[config.mk]
export PLATFORM = asap7
export DESIGN_NAME = bcd_counter_multi
export DESIGN_NICKNAME = d
export VERILOG_FILES = /design/src/rtl/bcd_pkg.sv /design/src/rtl/bcd_digit.sv /design/src/rtl/bcd_counter_multi.sv
export SDC_FILE = /design/constraint.sdc
export NUM_CORES = 1
export LEC_CHECK = 0
export ABC_AREA = 1
export ABC_CLOCK_PERIOD_IN_PS = 250
export BUFFER_PORTS_ARGS = -buffer_cell BUFx2_ASAP7_75t_R
export CAP_MARGIN = 20
export CORE_MARGIN = 1.5
export CORE_UTILIZATION = 53
export CORNER = TC
export DETAILED_ROUTE_END_ITERATION = 7
export MAX_ROUTING_LAYER = M5
export PLACE_DENSITY_LB_ADDON = 0.15
export SYNTH_ARGS = -nofsm -noshare
export SYNTH_HDL_FRONTEND = slang
export SYNTH_SLANG_ARGS = --single-unit
[constraint.sdc]
# times in ps, capacitances in fF
create_clock -name clk_i -period 250 [get_ports clk_i]
set_input_delay 50 -clock clk_i [delete_from_list [all_inputs] [get_ports clk_i]]
set_output_delay 50 -clock clk_i [all_outputs]
set_load 1 [all_outputs]
[src/rtl/bcd_pkg.sv]
// Shared BCD definitions for the multi-digit BCD counter.
// Contents:
//   BCD_W       - width of one BCD digit
//   BCD_MAX     - largest legal BCD digit value
//   bcd_digit_t - one BCD digit
//   bcd_clamp   - maps any illegal digit (>9) to 9
package bcd_pkg;

    localparam int unsigned BCD_W = 4;

    typedef logic [BCD_W-1:0] bcd_digit_t;

    localparam bcd_digit_t BCD_MAX = 4'd9;

    function automatic bcd_digit_t bcd_clamp(input bcd_digit_t d);
        return (d > BCD_MAX) ? BCD_MAX : d;
    endfunction

endpackage

[src/rtl/bcd_digit.sv]
// One BCD digit of the counter's next-value chain (purely combinational).
// Ports:
//   digit_i - current value of this digit
//   inc_i   - chain counts upward
//   dec_i   - chain counts downward (ignored when inc_i is set)
//   cin_i   - carry-in (up) / borrow-in (down) from the next lower digit
//   digit_o - value this digit takes if the chain steps
//   cout_o  - carry-out (9->0 going up) / borrow-out (0->9 going down)
module bcd_digit
    import bcd_pkg::*;
(
    input  logic [3:0] digit_i,
    input  logic       inc_i,
    input  logic       dec_i,
    input  logic       cin_i,
    output logic [3:0] digit_o,
    output logic       cout_o
);

    always_comb begin
        digit_o = digit_i;
        cout_o  = 1'b0;
        if (cin_i) begin
            if (inc_i) begin
                if (digit_i == BCD_MAX) begin
                    digit_o = '0;
                    cout_o  = 1'b1;
                end else begin
                    digit_o = digit_i + 4'd1;
                end
            end else if (dec_i) begin
                if (digit_i == '0) begin
                    digit_o = BCD_MAX;
                    cout_o  = 1'b1;
                end else begin
                    digit_o = digit_i - 4'd1;
                end
            end
        end
    end

endmodule

[src/rtl/bcd_counter_multi.sv]
// Multi-digit up/down BCD counter with clear, clamped parallel load, output freeze and a
// registered wrap/borrow pulse for cascading.
// Build option: define BCD_CNT_SATURATE_EN to stop at MAX_VAL (up) / 0 (down) instead of
// wrapping; carry then pulses once on the edge that reaches the limit.
// Ports:
//   clk_i       - system clock
//   rst_ni      - asynchronous active-low reset
//   clken_i     - count enable, one step per enabled edge
//   clr_i       - synchronous clear (highest priority)
//   up_dn_i     - 1 = count up, 0 = count down
//   load_i      - synchronous parallel load (below clr, above clken)
//   load_data_i - BCD load value, digit 0 in bits [3:0]
//   freeze_i    - hold data_o while the internal count keeps running
//   data_o      - registered BCD count
//   carry_o     - registered one-cycle pulse on wrap/borrow
//   busy_max_o  - combinational: internal count at MAX_VAL (up) or 0 (down)
module bcd_counter_multi
    import bcd_pkg::*;
#(
    parameter int unsigned              DIGITS  = 4,
    parameter logic [4*DIGITS-1:0]      MAX_VAL = {DIGITS{4'h9}}
) (
    input  logic                  clk_i,
    input  logic                  rst_ni,
    input  logic                  clken_i,
    input  logic                  clr_i,
    input  logic                  up_dn_i,
    input  logic                  load_i,
    input  logic [4*DIGITS-1:0]   load_data_i,
    input  logic                  freeze_i,
    output logic [4*DIGITS-1:0]   data_o,
    output logic                  carry_o,
    output logic                  busy_max_o
);

    localparam int unsigned W = BCD_W * DIGITS;

    logic [W-1:0]    count_q, count_d;
    logic [W-1:0]    data_q, data_d;
    logic            carry_q, carry_d;
    logic [W-1:0]    step_val;
    logic [W-1:0]    load_clamped;
    logic [DIGITS:0] chain;
    logic            at_limit;

    // The digit chain always runs in the current direction; clken only gates whether the
    // stepped value is taken. This keeps the top borrow-out meaningful as a zero detect.
    assign chain[0] = 1'b1;

    for (genvar i = 0; i < DIGITS; i++) begin : g_digit
        bcd_digit u_digit (
            .digit_i (count_q[i*BCD_W +: BCD_W]),
            .inc_i   (up_dn_i),
            .dec_i   (~up_dn_i),
            .cin_i   (chain[i]),
            .digit_o (step_val[i*BCD_W +: BCD_W]),
            .cout_o  (chain[i+1])
        );
    end

    // Going down, a borrow out of the top digit means every digit was 0.
    assign at_limit   = up_dn_i ? (count_q == MAX_VAL) : chain[DIGITS];
    assign busy_max_o = at_limit;

    // Illegal digits become 9 first, then the whole value is capped at MAX_VAL.
    always_comb begin
        load_clamped = '0;
        for (int i = 0; i < int'(DIGITS); i++) begin
            load_clamped[i*BCD_W +: BCD_W] = bcd_clamp(load_data_i[i*BCD_W +: BCD_W]);
        end
        if (load_clamped > MAX_VAL) begin
            load_clamped = MAX_VAL;
        end
    end

    always_comb begin
        count_d = count_q;
        carry_d = 1'b0;
        if (clr_i) begin
            count_d = '0;
        end else if (load_i) begin
            count_d = load_clamped;
        end else if (clken_i) begin
`ifdef BCD_CNT_SATURATE_EN
            if (!at_limit) begin
                count_d = step_val;
                carry_d = up_dn_i ? (step_val == MAX_VAL) : (step_val == '0);
            end
`else
            if (at_limit) begin
                count_d = up_dn_i ? '0 : MAX_VAL;
                carry_d = 1'b1;
            end else begin
                count_d = step_val;
            end
`endif
        end
    end

    // data_o follows the value produced at this edge, so it adds no latency over the count.
    assign data_d = freeze_i ? data_q : count_d;

    always_ff @(posedge clk_i or negedge rst_ni) begin
        if (!rst_ni) begin
            count_q <= '0;
            data_q  <= '0;
            carry_q <= 1'b0;
        end else begin
            count_q <= count_d;
            data_q  <= data_d;
            carry_q <= carry_d;
        end
    end

    assign data_o  = data_q;
    assign carry_o = carry_q;

endmodule

; ---- Yosys cells after proc, flatten, opt, wreduce, memory -nomap -nowiden
; Index checks and enable logic that the tools add are counted.
; W data, S select, Z words.
[classes]
n_addsub = 8
mul = 0
div_mod_pow = 0
n_lt_le_gt_ge = 5
n_eq_ne = 5
shift = 0
muxes = 43
n_bitwise = 0
n_reduce_logical = 4
[op_table]
columns = op, count
row1 = $mux W16, 6
row2 = $mux W4, 19
row3 = $mux W1, 18
row4 = $add A4 B1 Y4 const B, 4
row5 = $eq A16 B16 Y1 const B, 1
row6 = $eq A4 B4 Y1 const B, 4
row7 = $gt A16 B16 Y1 const B, 1
row8 = $gt A4 B4 Y1 const B, 4
row9 = $logic_not A4 Y1, 4
row10 = $sub A4 B1 Y4 const B, 4
[totals]
reg_bits = 33
latch_bits = 0
mem_bits_rw = 0
mem_bits_ro = 0
input_bits = 23
out_inout_bits = 18
mem_count = 0

; ---- Longest topological paths before layout
; Gate-level depths: netlist (run 1).
[depth]
depth_word = 11
ltp_mapped = 12
depth_no_buf = 11

; ---- Modules after synthesis
; Synthesis (run 1) repeated with hierarchy kept, for this count alone.
[unflattened]
hier_cells = 403
area_unflattened_um2 = 48.756
[by_module_without_submodules]
columns = module, instances, cells_each, area_each_um2, seq_area_each_um2
row1 = bcd_counter_multi, 1, 239, 31.784, 12.510
row2 = bcd_digit, 4, 41, 4.243, 0.000

; ---- Least setup slack after synthesis (run 1)
; OpenSTA, ideal clock, no wires.
[synth_timing]
path_kind = register to register
startpoint = register count_q[5]
endpoint = register data_q[9] (netlist: data_o[9])
arrival_ps = 261.9
t_required_ps = 224.4
path_slack_ps = -37.5
stages_incl_launch_ff = 11
period_less_slack_ps = 287.5
path_cell_list = DFFASRHQNx1 AND2x2 AOI21x1 NOR2x2 INVx4 NOR2x2 INVx4 OAI21x1 OAI21x1 NAND2x1 AOI21x1
[synth_between]
elab_chain_cells = 11
[synth_rtl]
columns = item, line
row1 = start: declaration, bcd_counter_multi.sv:38  ; logic [W-1:0] count_q, count_d;
row2 = start signal: assignment, bcd_counter_multi.sv:109  ; count_q <= count_d;
row3 = $eq A4 B4 Y1 / $logic_not A4 Y1 (equally long branches), "bcd_digit.sv:25, bcd_digit.sv:32"
row4 = $mux W1 (on tied branches), "bcd_digit.sv:25, bcd_digit.sv:32"
row5 = $mux W1, bcd_digit.sv:24  ; if (inc_i) begin
row6 = $mux W1 (3 in a row), bcd_digit.sv:23  ; if (cin_i) begin
row7 = $mux W1, bcd_counter_multi.sv:62  ; assign at_limit = up_dn_i ? (count_q == MAX_VAL) : chain[DIGITS];
row8 = $mux W16 *, bcd_counter_multi.sv:90  ; if (at_limit) begin
row9 = $mux W16 *, bcd_counter_multi.sv:83  ; end else if (clken_i) begin
row10 = $mux W16 *, bcd_counter_multi.sv:81  ; end else if (load_i) begin
row11 = $mux W16 *, bcd_counter_multi.sv:79  ; if (clr_i) begin
row12 = end signal: assignment, bcd_counter_multi.sv:110  ; data_q <= data_d;
row13 = end: declaration, bcd_counter_multi.sv:39  ; logic [W-1:0] data_q, data_d;
; Mark *: on every way between the ends. The rest lies on a longest branch, timed or not.
; A chain may end at the register's enable or synchronous reset.

; ---- Final worst setup path (run 1)
[layout_timing]
startpoint = register count_q[9]
endpoint = output busy_max_o
[layout_between]
elab_chain_cells = 6
[layout_rtl]
columns = item, line
row1 = $eq A4 B4 Y1 / $logic_not A4 Y1 (equally long branches), "bcd_digit.sv:25, bcd_digit.sv:32"
row2 = $mux W1 (on tied branches), "bcd_digit.sv:25, bcd_digit.sv:32"
row3 = $mux W1, bcd_digit.sv:24
row4 = $mux W1 (2 in a row), bcd_digit.sv:23
row5 = $mux W1 *, bcd_counter_multi.sv:62
row6 = end: declaration, bcd_counter_multi.sv:33  ; output logic busy_max_o
; Marks and branches as above.

==> results of run 1 <==
state kept, by name (all words and copies together) (netlist names):
register	flops
count_q	16
data_o	16
carry_o	1
cells by family after synthesis:
logic type | Yosys count
simple gates | 112
compound gates | 86
buf+inv | 78
flops | 33
xor+xnor | 11
other cells | 1
where the power goes:
part | switching [mW] | internal (mW) | total [mW]
clock network | 0.0632 | 0.0266 | 0.0898
logic | 0.0994 | 0.0995 | 0.199
registers | 0.0103 | 0.126 | 0.136
total | 0.173 | 0.252 | 0.425
layer usage:
| layer | up-vias | routed length (um) |
|---|---|---|
| M3 | 129 | 404 |
| M2 | 1657 | 321 |
| M6 | 0 | 0 |
| M7 | - | 0 |
| M5 | 0 | 40 |
| M1 | 1263 | - |
| M4 | 33 | 58 |
cells in the mapped netlist (all sizes together) (2+ instances only):
cell / count / share of area
AND2: 24 / 0.055
AND3: 6 / 0.013
AO21: 20 / 0.045
AOI21: 21 / 0.063
AOI211: 2 / 0.0090
AOI22: 4 / 0.015
BUF: 12 / 0.031
DFFASRHQN: 33 / 0.32
INV: 66 / 0.081
NAND2: 27 / 0.064
NAND3: 3 / 0.016
NOR2: 35 / 0.081
NOR3: 2 / 0.012
OA21: 13 / 0.034
OAI21: 23 / 0.069
OR2: 2 / 0.0045
OR3: 10 / 0.022
OR4: 2 / 0.0052
XOR2: 10 / 0.041
repair_timing:
item                       CTS  global route
resized for setup           12            10
setup buffers               16             8
hold buffers                 0             0
hold endpoints to repair     0             0
setup endpoints to repair   32            32
pin swaps                   31            17
critical path, cell delays in order, from the launching register on:
cell,delay [ps]
DFFASRHQNx1,74
BUFx3,27
NAND2x2,10
INVx2,8
AOI21x1,12
AOI21x1,20
AND3x1,28
AO21x1,23
AND2x2,21
BUFx3,16
worst min path at each step:
stage	startpoint	endpoint	slack, ps	cells after the start
finish	rst_ni	count_q[7]	13	1
global route	rst_ni	count_q[7]	15	1
CTS	rst_ni	count_q[7]	17	1
detailed placement	data_o[13]	data_o[13]	71	2
global placement	data_o[11]	data_o[11]	70	2
floorplan	rst_ni	carry_o	29	0
cell type report:
| cell class | count | area [um^2] | share of cell area |
|---|---|---|---|
| Tie cell | 33 | 1.44 | 0.0273 |
| Sequential cell | 33 | 12.5 | 0.236 |
| Tap cell | 62 | 1.81 | 0.0342 |
| Inverter | 66 | 3.22 | 0.0609 |
| Clock buffer | 5 | 0.365 | 0.00689 |
| Timing Repair Buffer | 120 | 10.7 | 0.203 |
| Multi-Input combinational cell | 209 | 22.6 | 0.426 |
| Clock inverter | 3 | 0.262 | 0.00496 |
metrics by stage:
| step | cells | hold slack, ps | worst slack (ps) |
|---|---|---|---|
| floorplan | 353 | 28.8 | -36.0 |
| global placement | 503 | 70.2 | -31.3 |
| detailed placement | 503 | 70.9 | -35.4 |
| CTS | 526 | 17.5 | -94.1 |
| global route | 531 | 15.4 | -104 |
| finish | 531 | 12.7 | -93.2 |
==> run summary, run 1 <==
depth of the CTS H-tree -> 2
fill count -> 377
area added between synthesis and finish -> 35.7%
largest family of logic cells by synthesized area -> simple AND/OR/NAND/NOR gates
r2r startpoint -> count_q[5]
Final period util -> 1.37
antenna diode count -> 0
worst skew pair latency -> 55 ps
Synth warnings -> 1
placed instance area -> 49.6 um^2
critical path data required time -> 200 ps
clock-pin slew on the worst setup and hold paths -> 37 ps
vias in the first global route -> 2971
IO buf count -> 40
number of synthesized register bits -> 33
Simple-Gate Fraction of Synth Area -> 0.276
DR vias -> 3082
Final Hold Fails -> 0
GRT Total Usage -> 0.100
final core occ -> 0.741
RSZ-0062 raised after global routing -> true
Setup WS post-layout -> -93.2 ps
GRT Residual Overflow -> 0
Placer Congestion -> 0.604
DR iter-0 viols -> 58
CORE AREA -> 71.4 um^2
Global Route M4 Usage -> 0.0189
Inserted Clock Buffers -> 5
M2 usage -> 0.175
setup violators final -> 32
P_leak -> 42.3 nW
XOR/XNOR Fraction of Synth Area -> 0.0452
CP max FO -> 3
Rows -> 31
drt total wl -> 824 um
ys async rst share -> 1.00
Max IR drop VDD -> 2450 uV
Netlist cell types -> 36
Final ANT Viol Nets -> 0
Power Density -> 8030 nW/um^2
most frequent cells in the layout -> BUFx3, INVx1, BUFx2, DFFASRHQNx1, TIEHIx1
Startpoint Class -> flop
clk root buf -> BUFx2
failing checks -> negative setup slack
Arr. time, crit path -> 293 ps
worst r2r path cells -> 13
Power, Total -> 0.425 mW
compound-cell area share of the yosys netlist -> 0.245
crit end category -> output port
Die X -> 11.6 um
Worst setup startpoint -> count_q[9]
clk_skew -> 5.57 ps
leading cell type in the layout, fill and taps excluded -> BUFx3
initial cell density of the core -> 0.546
Global Route M3 Usage -> 0.153
post-route cell area -> 52.9 um^2
Fmax -> 2910 MHz
Max Cap Violations -> 0
status -> complete, but fails checks
GR peak layer -> M2
clock sinks -> 33
Worst setup endpoint -> busy_max_o
minimum clock period -> 343 ps
R2R Setup Slk -> -47 ps
I/O Pins -> 41
Syn Std Cell Area -> 39.0 um^2
Slew HR -> 0.507
actual slew at the worst max-slew pin -> 158 ps
largest net degree at the start of global routing -> 34
drt first pass iters -> 4
Adder-Cell Fraction of Synth Area -> 0
Min-Delay Path Class -> input pin to asynchronous set/reset pin
Seq/Total Area, Yosys -> 0.321
DIE HEIGHT -> 11.6 um
clk buf depth -> 2
Worst R2R End -> data_o[10]
Via density -> 5.80
dpl hpwl -> 653 um
routed wire length per instance -> 1.55 um
first-pass GRT wire length -> 1360 um
post-synthesis cell count -> 321
WS Path Type -> flop to output port
Post-route DRC -> 0
Top FF cell, synth -> DFFASRHQNx1
Max Slew Vio Count -> 0
CTS tree -> done
share of cells above drive strength 1 -> 0.437
die area -> 134 um^2
Fin Setup TNS -> -1048 ps
synthesized area per cell -> 0.122 um^2
# nets final -> 491
No activity file was read; power rests on OpenSTA's default activity.
==> inputs of run 2 (changes only) <==
--- a/config.mk
+++ b/config.mk
@@ -15,6 +15,7 @@
 export DETAILED_ROUTE_END_ITERATION = 7
 export MAX_ROUTING_LAYER = M5
 export PLACE_DENSITY_LB_ADDON = 0.15
+export SKIP_CTS_REPAIR_TIMING = 1
 export SYNTH_ARGS = -nofsm -noshare
 export SYNTH_HDL_FRONTEND = slang
 export SYNTH_SLANG_ARGS = --single-unit
==> run 2 against run 1 <==
Net effect:
- the run still ends with negative setup slack unresolved
- design area shrank 2.3%
- clock power is essentially flat
- sequential share of layout area grew 0.56 points
- register-to-register slack lost 8 ps
- global-route usage shrank 0.28 points
- critical path depth shrank 1
- critical path type unchanged
==> run summary, run 2 (synthesis results as in run 1) <==
vias in the first global route -> 2867 (was 2971)
most frequent cells in the layout -> INVx1, BUFx3, BUFx2, DFFASRHQNx1, TIEHIx1 (was BUFx3, INVx1, BUFx2, DFFASRHQNx1, TIEHIx1)
Die X -> 11.6 um (unchanged)
M4 routed WL -> 63 um (was 58 um)
drt total wl -> 817 um (was 824 um)
DR iter-0 viols -> 54 (was 58)
clock sinks -> 33 (unchanged)
sequential cell area -> 12.5 um^2 (unchanged)
number of placed instances, taps included -> 503 (unchanged)
Final period util -> 1.38 (was 1.37)
Min-Delay Path Class -> input pin to asynchronous set/reset pin (unchanged)
depth of the CTS H-tree -> 2 (unchanged)
initial cell density of the core -> 0.546 (unchanged)
WS Path Type -> flop to output port (unchanged)
I/O Pins -> 41 (unchanged)
Power, Total -> 0.419 mW (was 0.425 mW)
RSZ-0062 raised after global routing -> true (unchanged)
Setup WS post-layout -> -94.9 ps (was -93.2 ps)
drt first pass iters -> 2 (was 4)
Slew HR -> 0.518 (was 0.507)
failing checks -> negative setup slack (unchanged)
clk buf depth -> 2 (unchanged)
Rows -> 31 (unchanged)
Startpoint Class -> flop (unchanged)
# nets final -> 480 (was 491)
Post-route DRC -> 0 (unchanged)
CP max FO -> 4 (was 3)
routed wire length per instance -> 1.57 um (was 1.55 um)
Final Hold Fails -> 0 (unchanged)
critical path data required time -> 200 ps (about the same)
fin cells -> 520 (was 531)
wire length on M3 -> 399 um (was 404 um)
Power Density -> 8110 nW/um^2 (was 8030 nW/um^2)
die area -> 134 um^2 (unchanged)
first-pass GRT wire length -> 1320 um (was 1360 um)
antenna diode count -> 0 (unchanged)
clk root buf -> BUFx2 (unchanged)
DR vias -> 3060 (was 3082)
CORE AREA -> 71.4 um^2 (unchanged)
clock-pin slew on the worst setup and hold paths -> 37 ps (about the same)
actual slew at the worst max-slew pin -> 154 ps (was 158 ps)
dpl ws -> -35.4 ps (unchanged)
M2 WL -> 313 um (was 321 um)
Arr. time, crit path -> 295 ps (was 293 ps)
status -> complete, but fails checks (unchanged)
worst skew pair latency -> 56 ps (was 55 ps)
Final ANT Viol Nets -> 0 (unchanged)
Max IR drop VDD -> 2420 uV (was 2450 uV)
Placer Congestion -> 0.604 (unchanged)
CTS tree -> done (unchanged)
Max Slew Vio Count -> 0 (unchanged)
DIE HEIGHT -> 11.6 um (unchanged)
largest net degree at the start of global routing -> 34 (unchanged)
clk_skew -> 5.98 ps (was 5.57 ps)
fill count -> 391 (was 377)
share of cells above drive strength 1 -> 0.413 (was 0.437)
R2R Setup Slk -> -55 ps (was -47 ps)
IO buf count -> 40 (unchanged)
area added between synthesis and finish -> 32.5% (was 35.7%)
crit end category -> output port (unchanged)
Via density -> 5.88 (was 5.80)
Max Cap Violations -> 0 (unchanged)
dpl hpwl -> 653 um (unchanged)
setup violators final -> 31 (was 32)
area of the multi-input gates -> 22.4 um^2 (was 22.6 um^2)
GRT Residual Overflow -> 0 (unchanged)
P_leak -> 40.3 nW (was 42.3 nW)
minimum clock period -> 345 ps (was 343 ps)
Inserted Clock Buffers -> 5 (unchanged)
Fmax -> 2900 MHz (was 2910 MHz)
GRT Total Usage -> 0.0973 (was 0.100)
==> run 2: cell types whose count changed in the layout (fill, tap and decap cells not counted), sizes merged <==
cell / change
BUF: -11
==> run 2: worst max-delay path: stages (launching register included) <==
cell,delay [ps]
DFFASRHQNx1,81
NAND2x1,29
NOR2x1,20
NAND2x1,15
AOI21x1,14
AND3x1,18
AO21x1,24
AND2x2,21
BUFx3,17
==> run 2: report_power, final <==
group / total, mW / switching [mW] / internal, mW
Combinational: 0.193 / 0.0970 / 0.0957
Clock: 0.0897 / 0.0631 / 0.0266
Sequential: 0.137 / 0.0110 / 0.126
Total: 0.419 / 0.171 / 0.248
==> run 2: path summary, 6_finish.rpt <==
path,startpoint,end,depth (start not counted)
min in group clk_i,clr_i,data_o[2],3
hold / removal,rst_ni,data_o[7],1
setup reg to reg,count_q[5],data_o[10],13
hold reg to reg,data_o[11],data_o[11],2
max in group asynchronous,rst_ni,count_q[3],1
setup / recovery,count_q[8],busy_max_o,8
==> run 2: stage by stage <==
step | area [um^2] | hold WS [ps] | util | TNS [ps]
6_report | 51.7 | 13.9 | 0.724 | -1233
5_1_grt | 51.7 | 15.5 | 0.724 | -1509
4_1_cts | 50.2 | 17.5 | 0.704 | -900
3_5_place_dp | 49.6 | 70.9 | 0.695 | -677
3_3_place_gp | 49.6 | 70.2 | 0.695 | -562
2_1_floorplan | 40.4 | 28.8 | - | -515
==> run 2: final cells by class <==
class / count / share of cell area
Multi-Input combinational cell: 209 / 0.433
Sequential cell: 33 / 0.242
Timing Repair Buffer: 109 / 0.188
Inverter: 66 / 0.0621
Tap cell: 62 / 0.0350
Tie cell: 33 / 0.0279
Clock buffer: 5 / 0.00705
Clock inverter: 3 / 0.00508
==> run 2: layer usage <==
layer / vias up / part of all wire / global-route usage
M7: - / 0 / -
M6: 0 / 0 / -
M5: 0 / 0.049 / 0.0278
M4: 35 / 0.077 / 0.0189
M3: 134 / 0.49 / 0.148
M2: 1649 / 0.38 / 0.169
M1: 1242 / - / -
==> inputs of run 3 (changes only) <==
--- a/config.mk
+++ b/config.mk
@@ -9,7 +9,7 @@
 export ABC_CLOCK_PERIOD_IN_PS = 250
 export BUFFER_PORTS_ARGS = -buffer_cell BUFx2_ASAP7_75t_R
 export CAP_MARGIN = 20
-export CORE_MARGIN = 1.5
+export CORE_MARGIN = 2.5
 export CORE_UTILIZATION = 53
 export CORNER = TC
 export DETAILED_ROUTE_END_ITERATION = 7
==> run 3 against run 2 <==
Net effect:
- largest cell class unchanged
- highest routed layer unchanged
- register-to-register slack better by 7 ps
- the flow still finishes with violations (negative setup slack)
- total power grew 0.76%
- final cell count fell by 0.77%
- flip-flop and latch count stayed put
- clock-buffer cell count up 1
- clock power rose by 7.0%
- design area fell by 0.62%
- utilization down 0.45 points
- die area is 38% higher
==> run summary, run 3 (synthesis results as in run 1) <==
status -> complete, but fails checks (unchanged)
failing checks -> negative setup slack (unchanged)
Worst R2R End -> data_o[14] (was data_o[10])
share of cells above drive strength 1 -> 0.412 (was 0.413)
leading cell type in the layout, fill and taps excluded -> BUFx3
Max Cap Violations -> 0 (unchanged)
clk buf depth -> 2 (unchanged)
IO buf count -> 40 (unchanged)
CTS tree -> done (unchanged)
vias in the first global route -> 2806 (was 2867)
# nets final -> 476 (was 480)
clk_skew -> 5.18 ps (was 5.98 ps)
GRT Total Usage -> 0.0724 (was 0.0973)
die area -> 184 um^2 (was 134 um^2)
Max Slew Vio Count -> 0 (unchanged)
Slew HR -> 0.511 (was 0.518)
area of the multi-input gates -> 22.6 um^2 (was 22.4 um^2)
Rows -> 31 (unchanged)
P_leak -> 39.5 nW (was 40.3 nW)
largest net degree at the start of global routing -> 34 (unchanged)
Final ANT Viol Nets -> 0 (unchanged)
most frequent cells in the layout -> BUFx3, INVx1, BUFx2, DFFASRHQNx1, TIEHIx1 (was INVx1, BUFx3, BUFx2, DFFASRHQNx1, TIEHIx1)
R2R Setup Slk -> -48 ps (was -55 ps)
actual slew at the worst max-slew pin -> 156 ps (was 154 ps)
worst skew pair latency -> 52 ps (was 56 ps)
number of placed instances, taps included -> 499 (was 503)
Post-route DRC -> 0 (unchanged)
Power Density -> 8220 nW/um^2 (was 8110 nW/um^2)
Worst path slowest cell -> DFFASRHQNx1 (unchanged)
CP max FO -> 5 (was 4)
DR iter-0 viols -> 30 (was 54)
CORE AREA -> 71.4 um^2 (unchanged)
slowest stage delay, CP -> 84 ps (was 81 ps)
Placer Congestion -> 0.611 (was 0.604)
fill count -> 404 (was 391)
first-pass GRT wire length -> 1330 um (was 1320 um)
drt total wl -> 842 um (was 817 um)
GRT Residual Overflow -> 0 (unchanged)
Fmax -> 2860 MHz (was 2900 MHz)
Startpoint Class -> flop (unchanged)
Via density -> 5.87 (was 5.88)
worst r2r path cells -> 11 (was 13)
crit path cell chain -> NAND2x1 > NOR2x1 > NAND2x1 > AOI21x1 > AND3x1 > AO21x1 > AND2x2 > BUFx3 (unchanged)
critical path data required time -> 200 ps (about the same)
Setup WS post-layout -> -99.9 ps (was -94.9 ps)
I/O Pins -> 41 (unchanged)
Final period util -> 1.40 (was 1.38)
drt first pass iters -> 2 (unchanged)
Arr. time, crit path -> 300 ps (was 295 ps)
area added between synthesis and finish -> 31.7% (was 32.5%)
clk root buf -> BUFx2 (unchanged)
fin cells -> 516 (was 520)
clock sinks -> 33 (unchanged)
clock-pin slew on the worst setup and hold paths -> 36 ps (was 37 ps)
Min-Delay Path Class -> input pin to asynchronous set/reset pin (unchanged)
Final Hold Fails -> 0 (unchanged)
crit end category -> output port (unchanged)
DR vias -> 3031 (was 3060)
r2r startpoint -> count_q[1] (was count_q[5])
dpl hpwl -> 681 um (was 653 um)
routed wire length per instance -> 1.63 um (was 1.57 um)
Min Hold Slack -> 14.7 ps (was 13.9 ps)
Die X -> 13.6 um (was 11.6 um)
Max IR drop VDD -> 2280 uV (was 2420 uV)
sequential cell area -> 12.5 um^2 (unchanged)
depth of the CTS H-tree -> 2 (unchanged)
antenna diode count -> 0 (unchanged)
setup violators final -> 31 (unchanged)
DIE HEIGHT -> 13.6 um (was 11.6 um)
Inserted Clock Buffers -> 5 (unchanged)
WS Path Type -> flop to output port (unchanged)
Worst path most repeated cell -> NAND2x1 (unchanged)
minimum clock period -> 350 ps (was 345 ps)
RSZ-0062 raised after global routing -> true (unchanged)
initial cell density of the core -> 0.546 (unchanged)
## run 3: final cells by class
class,instances,area share
clock inverter,2,0.00312
sequential,33,0.244
inverter,66,0.0624
clock buffer,6,0.0105
multi-input combinational,209,0.439
tie,33,0.0281
tap,62,0.0352
timing repair buffer,105,0.178
## run 3: layer usage
metal | part of all wire | track usage | wire, um | vias to the layer above
M7 | 0 | - | 0 | -
M6 | 0 | - | 0 | 0
M5 | 0.061 | 0.0215 | 51 | 0
M4 | 0.11 | 0.0244 | 95 | 37
M3 | 0.47 | 0.108 | 393 | 151
M2 | 0.36 | 0.117 | 301 | 1609
M1 | - | - | - | 1234
## run 3: worst max-delay path by stage
stage / startpoint / slack (ps) / end
after detailed placement: count_q[8] / -37 / busy_max_o
after global placement: count_q[8] / -33 / busy_max_o
after global routing: count_q[8] / -112 / busy_max_o
final: count_q[8] / -100 / busy_max_o
after floorplan: count_q[0] / -36 / data_o[4]
after CTS: count_q[8] / -103 / busy_max_o
## run 3: stage by stage
step	setup WS [ps]	util	TNS, ps	total power, mW	area [um^2]
after floorplan	-36.0	-	-515	0.265	40.4
after global placement	-32.5	0.688	-621	0.317	49.1
after detailed placement	-37.2	0.688	-693	0.319	49.1
after CTS	-103	0.698	-879	0.414	49.8
after global routing	-112	0.719	-1533	0.440	51.4
final	-99.9	0.719	-1209	0.422	51.4
## run 3: power by group
part / switching [mW] / leakage, nW / total [mW] / internal [mW]
Clock: 0.0587 / 0.759 / 0.0960 / 0.0373
Sequential: 0.0112 / 5.38 / 0.137 / 0.126
Combinational: 0.0962 / 33.4 / 0.189 / 0.0931
## run 3: worst max-delay path, delay by kind of cell, from the launching register on
kind / cells / cell delay [ps]
DFF: 1 / 84
buffers and inverters: 1 / 17
and+or+nand+nor: 5 / 106
AOI/OAI and AO/OA: 2 / 38
